## src/rtl/store_buffer_lsu_if.sv

```systemverilog
// Request/response and flush handshake between the execute stage and the store-buffered LSU.
interface store_buffer_lsu_if #(
  parameter int unsigned DEPTH  = 4,
  parameter int unsigned ADDR_W = 8,
  parameter int unsigned DATA_W = 8
);
  localparam int unsigned CNT_W = $clog2(DEPTH) + 1;

  logic              req_valid;
  logic              req_ready;
  logic              req_write;
  logic [ADDR_W-1:0] req_addr;
  logic [DATA_W-1:0] req_wdata;
  logic              rsp_valid;
  logic [DATA_W-1:0] rsp_data;
  logic              flush_req;
  logic              flush_done;
  logic [CNT_W-1:0]  buf_count;

  modport master (
    output req_valid, req_write, req_addr, req_wdata, flush_req,
    input  req_ready, rsp_valid, rsp_data, flush_done, buf_count
  );

  modport slave (
    input  req_valid, req_write, req_addr, req_wdata, flush_req,
    output req_ready, rsp_valid, rsp_data, flush_done, buf_count
  );
endinterface

```

## src/rtl/store_buffer_lsu.sv

```systemverilog
// Load/store unit: in-order store FIFO drained into a single memory port when idle,
// 1-cycle loads with youngest-match store-to-load forwarding, and drain-to-empty flush.
module store_buffer_lsu #(
  parameter int unsigned DEPTH  = 4,
  parameter int unsigned ADDR_W = 8,
  parameter int unsigned DATA_W = 8
) (
  input  logic                clk,
  input  logic                reset,
  store_buffer_lsu_if.slave   io_core,
  output logic                o_mem_read,
  output logic                o_mem_write,
  output logic [ADDR_W-1:0]   o_mem_addr,
  output logic [DATA_W-1:0]   o_mem_wdata,
  input  logic [DATA_W-1:0]   i_mem_rdata
);
  localparam int unsigned PTR_W = $clog2(DEPTH);
  localparam int unsigned CNT_W = PTR_W + 1;

  typedef enum logic [0:0] {StRun, StFlush} state_e;

  state_e            r_state;
  state_e            w_state_next;
  logic [PTR_W-1:0]  r_wptr;
  logic [PTR_W-1:0]  r_rptr;
  logic [CNT_W-1:0]  r_count;
  logic [ADDR_W-1:0] r_addr [DEPTH];
  logic [DATA_W-1:0] r_data [DEPTH];
  logic              r_rsp_valid;
  logic [DATA_W-1:0] r_rsp_data;

  logic              w_empty;
  logic              w_full;
  logic              w_req_ready;
  logic              w_accept;
  logic              w_enq;
  logic              w_load;
  logic              w_drain;
  logic              w_hit;
  logic [DATA_W-1:0] w_hit_data;

  assign w_empty     = (r_count == '0);
  assign w_full      = (r_count == CNT_W'(DEPTH));
  assign w_req_ready = (r_state == StRun) && !w_full;
  assign w_accept    = io_core.req_valid && w_req_ready;
  assign w_enq       = w_accept && io_core.req_write;
  assign w_load      = w_accept && !io_core.req_write;
  // In RUN a drain only uses the port when no request claimed it this cycle.
  assign w_drain     = !w_empty && (!w_accept || (r_state == StFlush));

  // Scan oldest to youngest so the last match (youngest store) wins.
  always_comb begin
    w_hit      = 1'b0;
    w_hit_data = '0;
    for (int unsigned i = 0; i < DEPTH; i++) begin
      if ((CNT_W'(i) < r_count) && (r_addr[r_rptr + PTR_W'(i)] == io_core.req_addr)) begin
        w_hit      = 1'b1;
        w_hit_data = r_data[r_rptr + PTR_W'(i)];
      end
    end
  end

  always_comb begin
    o_mem_read  = w_load && !w_hit;
    o_mem_write = w_drain;
    o_mem_addr  = w_empty ? '0 : r_addr[r_rptr];
    o_mem_wdata = w_empty ? '0 : r_data[r_rptr];
    if (o_mem_read) begin
      o_mem_addr = io_core.req_addr;
    end
  end

  always_comb begin
    w_state_next = r_state;
    unique case (r_state)
      StRun:   if (io_core.flush_req) w_state_next = StFlush;
      StFlush: if (w_empty)           w_state_next = StRun;
      default: w_state_next = StRun;
    endcase
  end

  assign io_core.req_ready  = w_req_ready;
  assign io_core.rsp_valid  = r_rsp_valid;
  assign io_core.rsp_data   = r_rsp_data;
  assign io_core.flush_done = (r_state == StFlush) && w_empty;
  assign io_core.buf_count  = r_count;

  always_ff @(posedge clk or posedge reset) begin
    if (reset) begin
      r_state     <= StRun;
      r_wptr      <= '0;
      r_rptr      <= '0;
      r_count     <= '0;
      r_rsp_valid <= 1'b0;
      r_rsp_data  <= '0;
    end else begin
      r_state     <= w_state_next;
      r_rsp_valid <= w_load;
      if (w_enq) begin
        r_wptr <= r_wptr + 1'b1;
      end
      if (w_drain) begin
        r_rptr <= r_rptr + 1'b1;
      end
      r_count <= r_count + CNT_W'(w_enq) - CNT_W'(w_drain);
      if (w_load) begin
        r_rsp_data <= w_hit ? w_hit_data : i_mem_rdata;
      end
    end
  end

  // Entry contents need no reset; validity is tracked by the pointers and count.
  always_ff @(posedge clk) begin
    if (w_enq) begin
      r_addr[r_wptr] <= io_core.req_addr;
      r_data[r_wptr] <= io_core.req_wdata;
    end
  end
endmodule

```

## src/flat_wrapper.sv

```systemverilog
// flat-port wrapper written by rule: the top's interface ports become plain ports
module store_buffer_lsu_flat 
#(
  parameter int unsigned DEPTH  = 4,
  parameter int unsigned ADDR_W = 8,
  parameter int unsigned DATA_W = 8
)
  (clk, reset, o_mem_read, o_mem_write, o_mem_addr, o_mem_wdata, i_mem_rdata, io_core_req_valid, io_core_req_write, io_core_req_addr, io_core_req_wdata, io_core_flush_req, io_core_req_ready, io_core_rsp_valid, io_core_rsp_data, io_core_flush_done, io_core_buf_count);
  store_buffer_lsu_if #(.DEPTH(DEPTH), .ADDR_W(ADDR_W), .DATA_W(DATA_W)) io_core_i ();
  input  logic clk;
  input  logic reset;
  output logic o_mem_read;
  output logic o_mem_write;
  output logic [ADDR_W-1:0] o_mem_addr;
  output logic [DATA_W-1:0] o_mem_wdata;
  input  logic [DATA_W-1:0] i_mem_rdata;
  input wire logic [$bits(io_core_i.req_valid)-1:0] io_core_req_valid;
  input wire logic [$bits(io_core_i.req_write)-1:0] io_core_req_write;
  input wire logic [$bits(io_core_i.req_addr)-1:0] io_core_req_addr;
  input wire logic [$bits(io_core_i.req_wdata)-1:0] io_core_req_wdata;
  input wire logic [$bits(io_core_i.flush_req)-1:0] io_core_flush_req;
  output wire logic [$bits(io_core_i.req_ready)-1:0] io_core_req_ready;
  output wire logic [$bits(io_core_i.rsp_valid)-1:0] io_core_rsp_valid;
  output wire logic [$bits(io_core_i.rsp_data)-1:0] io_core_rsp_data;
  output wire logic [$bits(io_core_i.flush_done)-1:0] io_core_flush_done;
  output wire logic [$bits(io_core_i.buf_count)-1:0] io_core_buf_count;
  assign io_core_i.req_valid = io_core_req_valid;
  assign io_core_i.req_write = io_core_req_write;
  assign io_core_i.req_addr = io_core_req_addr;
  assign io_core_i.req_wdata = io_core_req_wdata;
  assign io_core_i.flush_req = io_core_flush_req;
  assign io_core_req_ready = io_core_i.req_ready;
  assign io_core_rsp_valid = io_core_i.rsp_valid;
  assign io_core_rsp_data = io_core_i.rsp_data;
  assign io_core_flush_done = io_core_i.flush_done;
  assign io_core_buf_count = io_core_i.buf_count;
  store_buffer_lsu #(.DEPTH(DEPTH), .ADDR_W(ADDR_W), .DATA_W(DATA_W)) u_core (.clk(clk), .reset(reset), .io_core(io_core_i), .o_mem_read(o_mem_read), .o_mem_write(o_mem_write), .o_mem_addr(o_mem_addr), .o_mem_wdata(o_mem_wdata), .i_mem_rdata(i_mem_rdata));
endmodule
```

## config.mk

```make
export PLATFORM = ihp-sg13g2
export DESIGN_NAME = store_buffer_lsu_flat
export DESIGN_NICKNAME = d
export VERILOG_FILES = /design/src/rtl/store_buffer_lsu_if.sv /design/src/rtl/store_buffer_lsu.sv /design/src/flat_wrapper.sv
export SDC_FILE = /design/constraint.sdc
export NUM_CORES = 1
export LEC_CHECK = 0
export CAP_MARGIN = 0
export CORE_MARGIN = 25
export CORE_UTILIZATION = 45
export CTS_BUF_LIST = sg13g2_buf_8
export DETAILED_ROUTE_END_ITERATION = 6
export DONT_BUFFER_PORTS = 1
export SYNTH_ARGS = -nofsm -noshare
export SYNTH_HDL_FRONTEND = slang
export SYNTH_SLANG_ARGS = --single-unit
export TNS_END_PERCENT = 100
```

## constraint.sdc

```tcl
create_clock -name clk -period 2 [get_ports clk]
set_input_delay 0.1 -clock clk [delete_from_list [all_inputs] [get_ports clk]]
set_output_delay 0.1 -clock clk [all_outputs]
set_load 0.01 [all_outputs]
```

==> flow_metrics.py, run 1 <==
metrics = {
    "clock_network": {
        "cts_buffer_depth": 2,
        "path_clk_slew_ns": 0.03,
        "h-tree-depth": 4,
        "cts_made_buffers": 17,
        "clkSinkCount": 81,
        "clockRootBuffer": "buf_8",
        "clkLatencyLatePin_ns": 0.24,
        "cts_tree": "built",
    },
    "global_route": {
        "grt_antenna_before_repair": 0,
        "grt_use_total_pct": 7.28,
        "grt_pass1_wl_um": 34200,
        "grt_overflow": 0,
        "gr-usage-metal3_pct": 11.6,
        "grt_pass1_vias": 4743,
        "grt_max_degree": 17,
        "grt_busiest_layer": "Metal2",
        "use_metal2_pct": 18.0,
        "grt_use_metal4_pct": 0.147,
    },
    "floorplan": {
        "start_util_pct": 46.1,
        "rows": 40,
        "dieWidth_um": 205,
        "die_h_um": 205,
        "taps": 0,
        "io_pins": 61,
        "core_area_um2": 23300,
        "die-area_um2": 41800,
    },
    "detailed_routing": {
        "dr_wl_metal4_um": 840,
        "first_pass_iters": 4,
        "metal3WireLength_um": 10100,
        "ant_nets": 0,
        "drc": 0,
        "wl_per_cell_um": 33.0,
        "wl_metal2_um": 11800,
        "first_iter_violations": 327,
        "avgViaCountPerCell": 6.60,
        "vias": 4555,
        "drt_wl_total_um": 22800,
    },
    "logic_synthesis": {
        "ys_warn_count": 1,
        "synth_area_um2": 10700,
        "ys_seq_area_share_pct": 36.9,
        "syn_inst": 534,
        "synth_area_leaders": "dfrbpq_1, mux2_1, mux4_1",
        "synth-seq-cells": 81,
        "yosys.area.top_type_share_pct": 36.9,
        "synth_cell_type_count": 32,
        "yosysTopAreaCell": "dfrbpq_1",
        "avgSynthCellArea_um2": 20.1,
    },
    "sta": {
        "finClkSkew_ns": 0.00365,
        "tightest_slew_ns": 0.388,
        "final-hold-violation-count": 0,
        "finalSetupViolCount": 0,
        "drv_fanout": 1,
        "final.period_utilization_pct": 97.0,
        "fmax_ghz": 0.515,
        "fin_crit_ns": 1.94,
        "slew_headroom_pct": 84.5,
        "finalMaxSlewViolations": 0,
        "grt_setup_unrepaired": "yes",
    },
    "pwr": {
        "p_comb_share_pct": 48.3,
        "power_density_nw_per_um2": 772,
        "ir_drop_v": 0.0175,
        "switching_share_pct": 31.1,
        "clkPwrFrac_pct": 11.6,
        "netSwitchingPower_uw": 2970,
        "p_total_uw": 9560,
        "p_int_uw": 6590,
        "p_seq_share_pct": 40.1,
        "leakagePower_uw": 0.760,
    },
    "cells_and_area": {
        "nets": 706,
        "drive_above_1_share_pct": 7.97,
        "n_antenna_cell": 0,
        "post-route-util_pct": 53.1,
        "areaGrowthSynthToFinish_pct": 15.1,
    },
    "outcome": {
        "violations": "max-fanout violations",
        "outcome": "finished with violations",
    },
    "flow_run": {
        "maxCapViolCount": 0,
    },
    "critical_path": {
        "critPathLaunchType": "flop",
        "crit_arrival_ns": 1.84,
        "crit_top_cell": "buf_8",
        "required_ns": 1.90,
        "ff2ff_path_depth": 12,
        "critical_path.max_stage_delay_ns": 0.24,
        "critPathMaxFanout": 8,
        "path_class": "reg -> out",
        "cp-end-kind": "output port",
        "cp_cell_sequence": "buf_8 -> buf_8 -> mux4_1 -> xnor2_1 -> a221oi_1 -> and4_1 -> a22oi_1 -> nand4_1 -> buf_4 -> mux2_2",
        "reg2reg_slack_ns": 0.12,
        "slowest_stage": "mux4_1",
    },
    "placed_design": {
        "globalplace.congestion": 0.516,
        "io_buffer_count": 0,
        "dp_hpwl_um": 17100,
    },
    "worst_hold_path": {
        "hold_class": "in -> reg",
        "hold_depth": 2,
    },
}
power by group through the flow:
stage	clock network, uW	logic (uW)	registers (uW)
2_1_floorplan	0	3640	3610
3_3_place_gp	0	4350	3810
3_5_place_dp	0	4400	3850
4_1_cts	1130	4510	3830
5_1_grt	1190	4970	3920
6_report	1110	4620	3830
cells in the final DEF, fill, tap and decap left out:
cell	instances
a22oi_1	19
dlygate4sd3_1	18
nor4_2	1
dfrbpq_2	2
buf_16	1
buf_1	68
or3_1	3
inv_2	2
buf_2	12
buf_8	27
a221oi_1	12
mux2_2	4
nand4_1	3
and2_1	3
a21oi_2	1
and4_1	11
nor2b_1	18
a21o_1	8
xnor2_1	25
a21oi_1	7
nand3b_1	1
nor4_1	1
o21ai_1	22
nand2b_1	7
nand3_1	7
buf_4	4
and3_1	17
nand2_1	17
dfrbpq_1	79
inv_1	40
mux2_1	104
xor2_1	5
or2_1	4
nor3_1	7
mux4_1	45
tiehi	64
nor2_1	20
nor3_2	1
layout make-up:
class                      instances  area [um2]
clock buffer                      17         401
clock inverter                    15        81.6
fill                            1260       10900
inverter                          27         151
multi-input combinational        373        6070
sequential                        81        3970
tie                               64         464
timing repair buffer             113        1240
sequential cells by signal (all words and copies together) (netlist names):
register / count
u_core.io_core.buf_count: 3
u_core.io_core.rsp_data: 8
u_core.io_core.rsp_valid: 1
u_core.r_addr: 32
u_core.r_data: 32
u_core.r_rptr: 2
u_core.r_state: 1
u_core.r_wptr: 2
what timing repair did:
action / 4_1_cts / 5_1_grt
hold buffers: 17 / 1
hold endpoints to repair: 61 / 1
gates resized for setup: 7 / 11
setup endpoints to repair: 8 / 10
pin swaps: 6 / 9
setup buffers: 5 / 11
through the flow:
step	setup TNS [ns]	instances	setup WS (ns)	instance area (um2)	hold slack, ns
2_1_floorplan	0	597	0.368	11200	0.208
3_3_place_gp	0	624	0.103	11400	0.213
3_5_place_dp	0	624	0.0784	11400	0.227
4_1_cts	0	678	0.0185	12200	0.00299
5_1_grt	-0.394	690	-0.0523	12400	0.0241
6_report	0	690	0.0594	12400	0.0437
synth_stat cells:
cell type and count:
nand2b_1 7, nand2_1 17, buf_8 7, mux4_1 45
nand3_1 7, a221oi_1 12, inv_1 27, nor3_2 1
or2_1 4, mux2_1 108, dfrbpq_1 81, buf_1 18
nor4_1 2, a21o_1 8, tiehi 1, nand3b_1 1
a22oi_1 19, buf_4 6, and4_1 11, xor2_1 5
buf_2 21, nor2b_1 18, nand4_1 3, a21oi_2 1
xnor2_1 25, and3_1 17, or3_1 3, nor2_1 20
and2_1 3, a21oi_1 7, nor3_1 7, o21ai_1 22
cell families after synthesis:
family,after synthesis,synth area share (%)
other cells,1,0.0675
xor+xnor,30,4.05
flops,81,36.9
compound gates,69,7.07
mux,153,34.2
buf+inv,79,6.70
simple gates,121,11.0
worst max-delay path: cells and delay by family, from the launching register on:
family | cells | cell delay (ns)
XOR/XNOR | 1 | 0.12
AO/OA/AOI/OAI | 2 | 0.21
multiplexers | 2 | 0.44
buffers and inverters | 3 | 0.33
flip-flops | 1 | 0.20
AND/OR/NAND/NOR | 2 | 0.29
path summary, 6_finish.rpt:
| kind | from | to |
|---|---|---|
| worst max-delay path | u_core.r_rptr[0]$_DFFE_PP0P_ | o_mem_addr[5] |
| worst min-delay path | io_core_req_valid | u_core.r_wptr[0]$_DFFE_PP0P_ |
| worst max register to register | u_core.r_rptr[0]$_DFFE_PP0P_ | u_core.io_core.rsp_data[0]$_DFFE_PP0P_ |
| worst min register to register | u_core.r_wptr[0]$_DFFE_PP0P_ | u_core.r_wptr[0]$_DFFE_PP0P_ |
| max in group asynchronous | reset | u_core.io_core.rsp_data[7]$_DFFE_PP0P_ |
| min in group asynchronous | reset | u_core.io_core.buf_count[0]$_DFF_PP0_ |
layer usage:
layer   vias to the layer above  part of all wire (%)
Metal1                     2322                     -
Metal2                     2117                    52
Metal3                      116                    44
Metal4                        0                   3.7
Metal5                        -                     0
No activity file was read; power rests on OpenSTA's default activity.
==> run 2: changes to the inputs <==
--- a/config.mk
+++ b/config.mk
@@ -11,6 +11,7 @@
 export CTS_BUF_LIST = sg13g2_buf_8
 export DETAILED_ROUTE_END_ITERATION = 6
 export DONT_BUFFER_PORTS = 1
+export PLACE_DENSITY = 0.71
 export SYNTH_ARGS = -nofsm -noshare
 export SYNTH_HDL_FRONTEND = slang
 export SYNTH_SLANG_ARGS = --single-unit
==> flow_metrics.py, run 2 (same netlist as run 1, synthesis figures left out) <==
metrics = {
    "outcome": {
        "outcome": "finished with violations",
        "violations": "max-fanout violations",
    },
    "clock_network": {
        "clkSinkCount": 81,
        "clkLatencyLatePin_ns": 0.23,
        "cts_buffer_depth": 2,
        "h-tree-depth": 4,
        "cts_tree": "built",
        "cts_made_buffers": 17,
        "clockRootBuffer": "buf_8",
        "path_clk_slew_ns": 0.03,
    },
    "critical_path": {
        "slowest_stage": "a221oi_1",
        "crit_cells": 9,
        "required_ns": 1.90,
        "cp-end-kind": "output port",
        "critical_path.max_stage_delay_ns": 0.25,
        "critPathLaunchType": "flop",
        "critPathMaxFanout": 6,
        "cp_cell_sequence": "buf_8 -> buf_4 -> mux2_2 -> a221oi_1 -> and4_1 -> a22oi_1 -> nand4_1 -> buf_4 -> mux2_2",
        "reg2reg_slack_ns": 0.08,
        "crit_family": "multiplexers",
        "path_buf_inv": 3,
        "ff2ff_path_depth": 11,
        "reg2reg_to": "u_core.io_core.rsp_data[1]$_DFFE_PP0P_",
        "path_class": "reg -> out",
        "crit_arrival_ns": 1.88,
        "timing.rr.start": "u_core.r_rptr[0]$_DFFE_PP0P_",
    },
    "detailed_routing": {
        "avgViaCountPerCell": 6.90,
        "drt_wl_total_um": 23300,
        "first_pass_iters": 5,
        "dr_wl_metal4_um": 1100,
        "metal3WireLength_um": 9820,
        "wl_metal2_um": 12400,
        "first_iter_violations": 351,
        "vias": 4730,
        "drc": 0,
        "wl_per_cell_um": 33.9,
        "ant_nets": 0,
    },
    "worst_hold_path": {
        "hold_class": "in -> reg",
        "hold_path.startpoint": "io_core_req_addr[0]",
        "holdPathEnd": "u_core.r_addr[1][0]$_DFFE_PP_",
        "hold_depth": 1,
    },
    "sta": {
        "finalMaxSlewViolations": 0,
        "drv_fanout": 1,
        "finalSetupViolCount": 0,
        "slew_headroom_pct": 87.0,
        "final.period_utilization_pct": 99.1,
        "fin_ws_ns": 0.0188,
        "tightest_slew_ns": 0.327,
        "final-hold-violation-count": 0,
        "finClkSkew_ns": 0.00626,
        "fmax_ghz": 0.505,
        "fin_crit_ns": 1.98,
    },
    "floorplan": {
        "rows": 40,
        "dieWidth_um": 205,
        "die-area_um2": 41800,
        "core_area_um2": 23300,
        "start_util_pct": 46.1,
        "taps": 0,
        "die_h_um": 205,
        "io_pins": 61,
    },
    "pwr": {
        "leakagePower_uw": 0.765,
        "clkPwrFrac_pct": 11.6,
        "netSwitchingPower_uw": 3050,
        "power_density_nw_per_um2": 780,
        "ir_drop_v": 0.00828,
        "p_int_uw": 6570,
        "switching_share_pct": 31.7,
        "p_comb_share_pct": 48.6,
        "p_seq_share_pct": 39.9,
    },
    "cells_and_area": {
        "areaGrowthSynthToFinish_pct": 14.7,
        "final_cell_mix": "mux2_1, dfrbpq_1, buf_1",
        "final_common_cell": "mux2_1",
        "post-route-util_pct": 52.9,
        "fillers": 1263,
        "n_antenna_cell": 0,
        "drive_above_1_share_pct": 7.73,
        "layout.area.seq_um2": 3970,
        "nets": 702,
        "multi_input_area_um2": 6090,
    },
    "global_route": {
        "grt_max_degree": 17,
        "grt_overflow": 0,
        "grt_pass1_vias": 4721,
        "grt_pass1_wl_um": 34400,
        "grt_use_total_pct": 7.23,
        "grt_antenna_before_repair": 0,
    },
    "placed_design": {
        "globalplace.congestion": 0.520,
        "dp_hpwl_um": 17200,
        "place_ws_ns": 0.0621,
        "io_buffer_count": 0,
    },
    "flow_run": {
        "maxCapViolCount": 0,
    },
}
run 2: metrics by stage:
stage                     area (um2)  total power (uW)  std cells  setup TNS (ns)  hold slack, ns
after global routing           12300             10100        686          -0.509         0.00144
after floorplan                11200              7250        597               0           0.208
after CTS                      12000              9410        661               0        0.000136
after global placement         11200              8030        610               0           0.218
after detailed placement       11200              8170        610               0           0.223
final                          12300              9620        686               0          0.0107
run 2: worst max path at each step:
stage / startpoint / end / slack, ns
3_3_place_gp: u_core.r_rptr[0]$_DFFE_PP0P_ / u_core.io_core.rsp_data[3]$_DFFE_PP0P_ / 0.15
4_1_cts: u_core.r_rptr[1]$_DFFE_PP0P_ / o_mem_addr[7] / 0.005
3_5_place_dp: u_core.r_rptr[0]$_DFFE_PP0P_ / u_core.io_core.rsp_data[1]$_DFFE_PP0P_ / 0.06
2_1_floorplan: u_core.r_rptr[0]$_DFFE_PP0P_ / o_mem_addr[0] / 0.37
5_1_grt: u_core.r_rptr[0]$_DFFE_PP0P_ / o_mem_addr[3] / -0.07
6_report: u_core.r_rptr[0]$_DFFE_PP0P_ / o_mem_addr[4] / 0.02
run 2: worst reg2reg max path, stage delays in order, from the launching register on:
cell and delay (ns):
dfrbpq_2 0.24, buf_8 0.11, buf_8 0.07, mux4_1 0.23, xnor2_1 0.12, nand4_1 0.20, or3_1 0.18, buf_1 0.11
buf_1 0.15, and3_1 0.13, a221oi_1 0.18, a22oi_1 0.08
run 2: what timing repair did:
action	in CTS	in global routing
hold buffers	17	5
pin swaps	4	13
setup endpoints to repair	8	9
gates resized for setup	15	13
endpoints found under the hold margin	52	5
cloned	0	0
setup buffers	2	20
run 2: layout make-up:
cell class	instances	share of cell area (%)
multi-input cells	373	49.4
inverters	27	1.19
flip-flops and latches	81	32.2
repair buffers	109	9.52
tie cells	64	3.77
clock inverters	15	0.662
clock buffers	17	3.25
run 2: power groups by stage:
stage / sequential (uW) / combinational, uW / clock (uW)
6_report: 3830 / 4670 / 1110
5_1_grt: 3920 / 4990 / 1190
4_1_cts: 3840 / 4440 / 1130
3_5_place_dp: 3850 / 4320 / 0
3_3_place_gp: 3780 / 4250 / 0
2_1_floorplan: 3610 / 3640 / 0
run 2: routing by layer:
layer / track usage (%) / vias to the layer above / share of wire, %
Metal5: 0 / - / 0.013
Metal4: 0.168 / 2 / 4.7
Metal3: 11.0 / 173 / 42
Metal2: 18.6 / 2242 / 53
Metal1: - / 2313 / -
==> run 3: changes to the inputs <==
--- a/config.mk
+++ b/config.mk
@@ -6,9 +6,9 @@
 export NUM_CORES = 1
 export LEC_CHECK = 0
 export CAP_MARGIN = 0
-export CORE_MARGIN = 25
 export CORE_UTILIZATION = 45
 export CTS_BUF_LIST = sg13g2_buf_8
+export CTS_CLUSTER_DIAMETER = 150
 export DETAILED_ROUTE_END_ITERATION = 6
 export DONT_BUFFER_PORTS = 1
 export PLACE_DENSITY = 0.71
==> constraint.sdc (replaced) <==
create_clock -name clk -period 2.05 [get_ports clk]
set_input_delay 0.1025 -clock clk [delete_from_list [all_inputs] [get_ports clk]]
set_output_delay 0.1025 -clock clk [all_outputs]
set_load 0.01 [all_outputs]
==> flow_metrics.py, run 3 (same netlist as run 1, synthesis figures left out) <==
metrics = {
    "outcome": {
        "outcome": "finished with violations",
        "violations": "max-fanout violations",
    },
    "clock_network": {
        "cts_tree": "built",
        "cts_made_buffers": 17,
        "clkSinkCount": 81,
        "h-tree-depth": 4,
        "path_clk_slew_ns": 0.03,
        "clkLatencyLatePin_ns": 0.23,
        "clockRootBuffer": "buf_8",
        "cts_buffer_depth": 2,
    },
    "detailed_routing": {
        "wl_per_cell_um": 32.8,
        "vias": 4732,
        "ant_nets": 0,
        "drc": 0,
        "first_pass_iters": 4,
        "drt_wl_total_um": 22400,
        "first_iter_violations": 298,
        "avgViaCountPerCell": 6.93,
    },
    "sta": {
        "fin_crit_ns": 1.98,
        "grt_setup_unrepaired": "yes",
        "final-hold-violation-count": 0,
        "fmax_ghz": 0.505,
        "finalSetupViolCount": 0,
        "slew_headroom_pct": 86.1,
        "finalMaxSlewViolations": 0,
        "tightest_slew_ns": 0.349,
        "finClkSkew_ns": 0.00695,
        "fin_ws_ns": 0.0717,
        "final.period_utilization_pct": 96.5,
        "drv_fanout": 1,
        "holdWs_ns": 0.00831,
        "tns_ns": 0,
    },
    "placed_design": {
        "place_ws_ns": 0.0772,
        "placed_cells_incl_taps": 606,
        "io_buffer_count": 0,
        "dp_hpwl_um": 16800,
        "globalplace.congestion": 0.512,
        "dpl_cell_area_um2": 11100,
    },
    "pwr": {
        "ir_drop_v": 0.0137,
        "power_density_nw_per_um2": 750,
        "leakagePower_uw": 0.766,
    },
    "floorplan": {
        "rows": 40,
        "core_area_um2": 23300,
        "dieWidth_um": 190,
        "taps": 0,
        "die-area_um2": 35900,
        "start_util_pct": 46.1,
        "die_h_um": 190,
        "io_pins": 61,
    },
    "global_route": {
        "grt_overflow": 0,
        "grt_antenna_before_repair": 0,
        "grt_use_total_pct": 8.17,
        "grt_pass1_vias": 4620,
        "grt_pass1_wl_um": 33500,
        "grt_max_degree": 17,
    },
    "critical_path": {
        "ff2ff_path_depth": 10,
        "required_ns": 1.95,
        "cp-end-kind": "output port",
        "cp_cell_sequence": "buf_8 -> mux2_1 -> xnor2_1 -> a221oi_1 -> and4_1 -> a22oi_1 -> nand4_1 -> buf_2 -> buf_8 -> mux2_2",
        "crit_arrival_ns": 1.88,
        "critPathMaxFanout": 6,
        "slowest_stage": "dfrbpq_2",
        "crit_top_cell": "buf_8",
        "critPathLaunchType": "flop",
        "critical_path.max_stage_delay_ns": 0.26,
        "path_class": "reg -> out",
    },
    "cells_and_area": {
        "nets": 699,
        "final_common_cell": "mux2_1",
        "n_antenna_cell": 0,
        "fin_area_um2": 12400,
        "areaGrowthSynthToFinish_pct": 14.9,
        "stdcell_count": 683,
        "final_cell_mix": "mux2_1, dfrbpq_1, tiehi",
        "drive_above_1_share_pct": 6.30,
    },
    "flow_run": {
        "maxCapViolCount": 0,
    },
    "worst_hold_path": {
        "hold_depth": 2,
        "hold_class": "in -> reg",
    },
}
==> run 3: area by class of cell <==
| type | instances | area [um2] |
|---|---|---|
| repair buffers | 106 | 1220 |
| fillers | 1255 | 10900 |
| inverters | 27 | 147 |
| flip-flops and latches | 81 | 3970 |
| clock buffers | 17 | 401 |
| multi-input cells | 373 | 6070 |
| tie cells | 64 | 464 |
| clock inverters | 15 | 81.6 |
==> run 3: worst paths after layout <==
path                                         startpoint                                endpoint  slack [ns]
setup / recovery           u_core.r_rptr[0]$_DFFE_PP0P_                           o_mem_addr[3]        0.07
hold / removal                      io_core_req_addr[1]           u_core.r_addr[2][1]$_DFFE_PP_       0.008
setup reg to reg           u_core.r_rptr[0]$_DFFE_PP0P_  u_core.io_core.rsp_data[4]$_DFFE_PP0P_        0.13
hold reg to reg            u_core.r_wptr[1]$_DFFE_PP0P_            u_core.r_wptr[1]$_DFFE_PP0P_        0.31
max in group asynchronous                         reset  u_core.io_core.rsp_data[7]$_DFFE_PP0P_        1.58
min in group asynchronous                         reset            u_core.r_wptr[1]$_DFFE_PP0P_        0.12
==> run 3: repair_timing <==
action | 4_1_cts | 5_1_grt
gates resized for setup | 12 | 14
hold endpoints to repair | 47 | 8
pin swaps | 3 | 10
endpoints found under the setup margin | 8 | 8
cloned | 0 | 0
hold buffers | 21 | 6
setup buffers | 2 | 16
==> run 3: stage by stage <==
step	utilization (%)	total power [uW]
3_3_place_gp	47.8	7740
6_report	53.0	9260
2_1_floorplan	-	7070
5_1_grt	53.0	9730
3_5_place_dp	47.8	7880
4_1_cts	51.6	9070
==> run 3: layer usage <==
metal / vias up / track usage, % / routed length [um]
Metal5: - / 0 / 34
Metal4: 6 / 0.124 / 907
Metal2: 2247 / 20.8 / 11700
Metal3: 170 / 12.6 / 9790
Metal1: 2309 / - / -
==> run 3: critical path: cells and delay by family, from the launching register on <==
| kind | cells | cell delay (ns) |
|---|---|---|
| buffers and inverters | 3 | 0.32 |
| and+or+nand+nor | 2 | 0.27 |
| AOI/OAI and AO/OA | 2 | 0.30 |
| muxes | 2 | 0.38 |
| DFF | 1 | 0.26 |
| xor gates and xnor gates | 1 | 0.12 |
==> run 3: report_power, final <==
| group | internal [uW] | switching, uW | total (uW) |
|---|---|---|---|
| sequential | 3170 | 576 | 3750 |
| clock | 626 | 465 | 1090 |
| combinational | 2570 | 1840 | 4420 |
| total | 6370 | 2890 | 9260 |
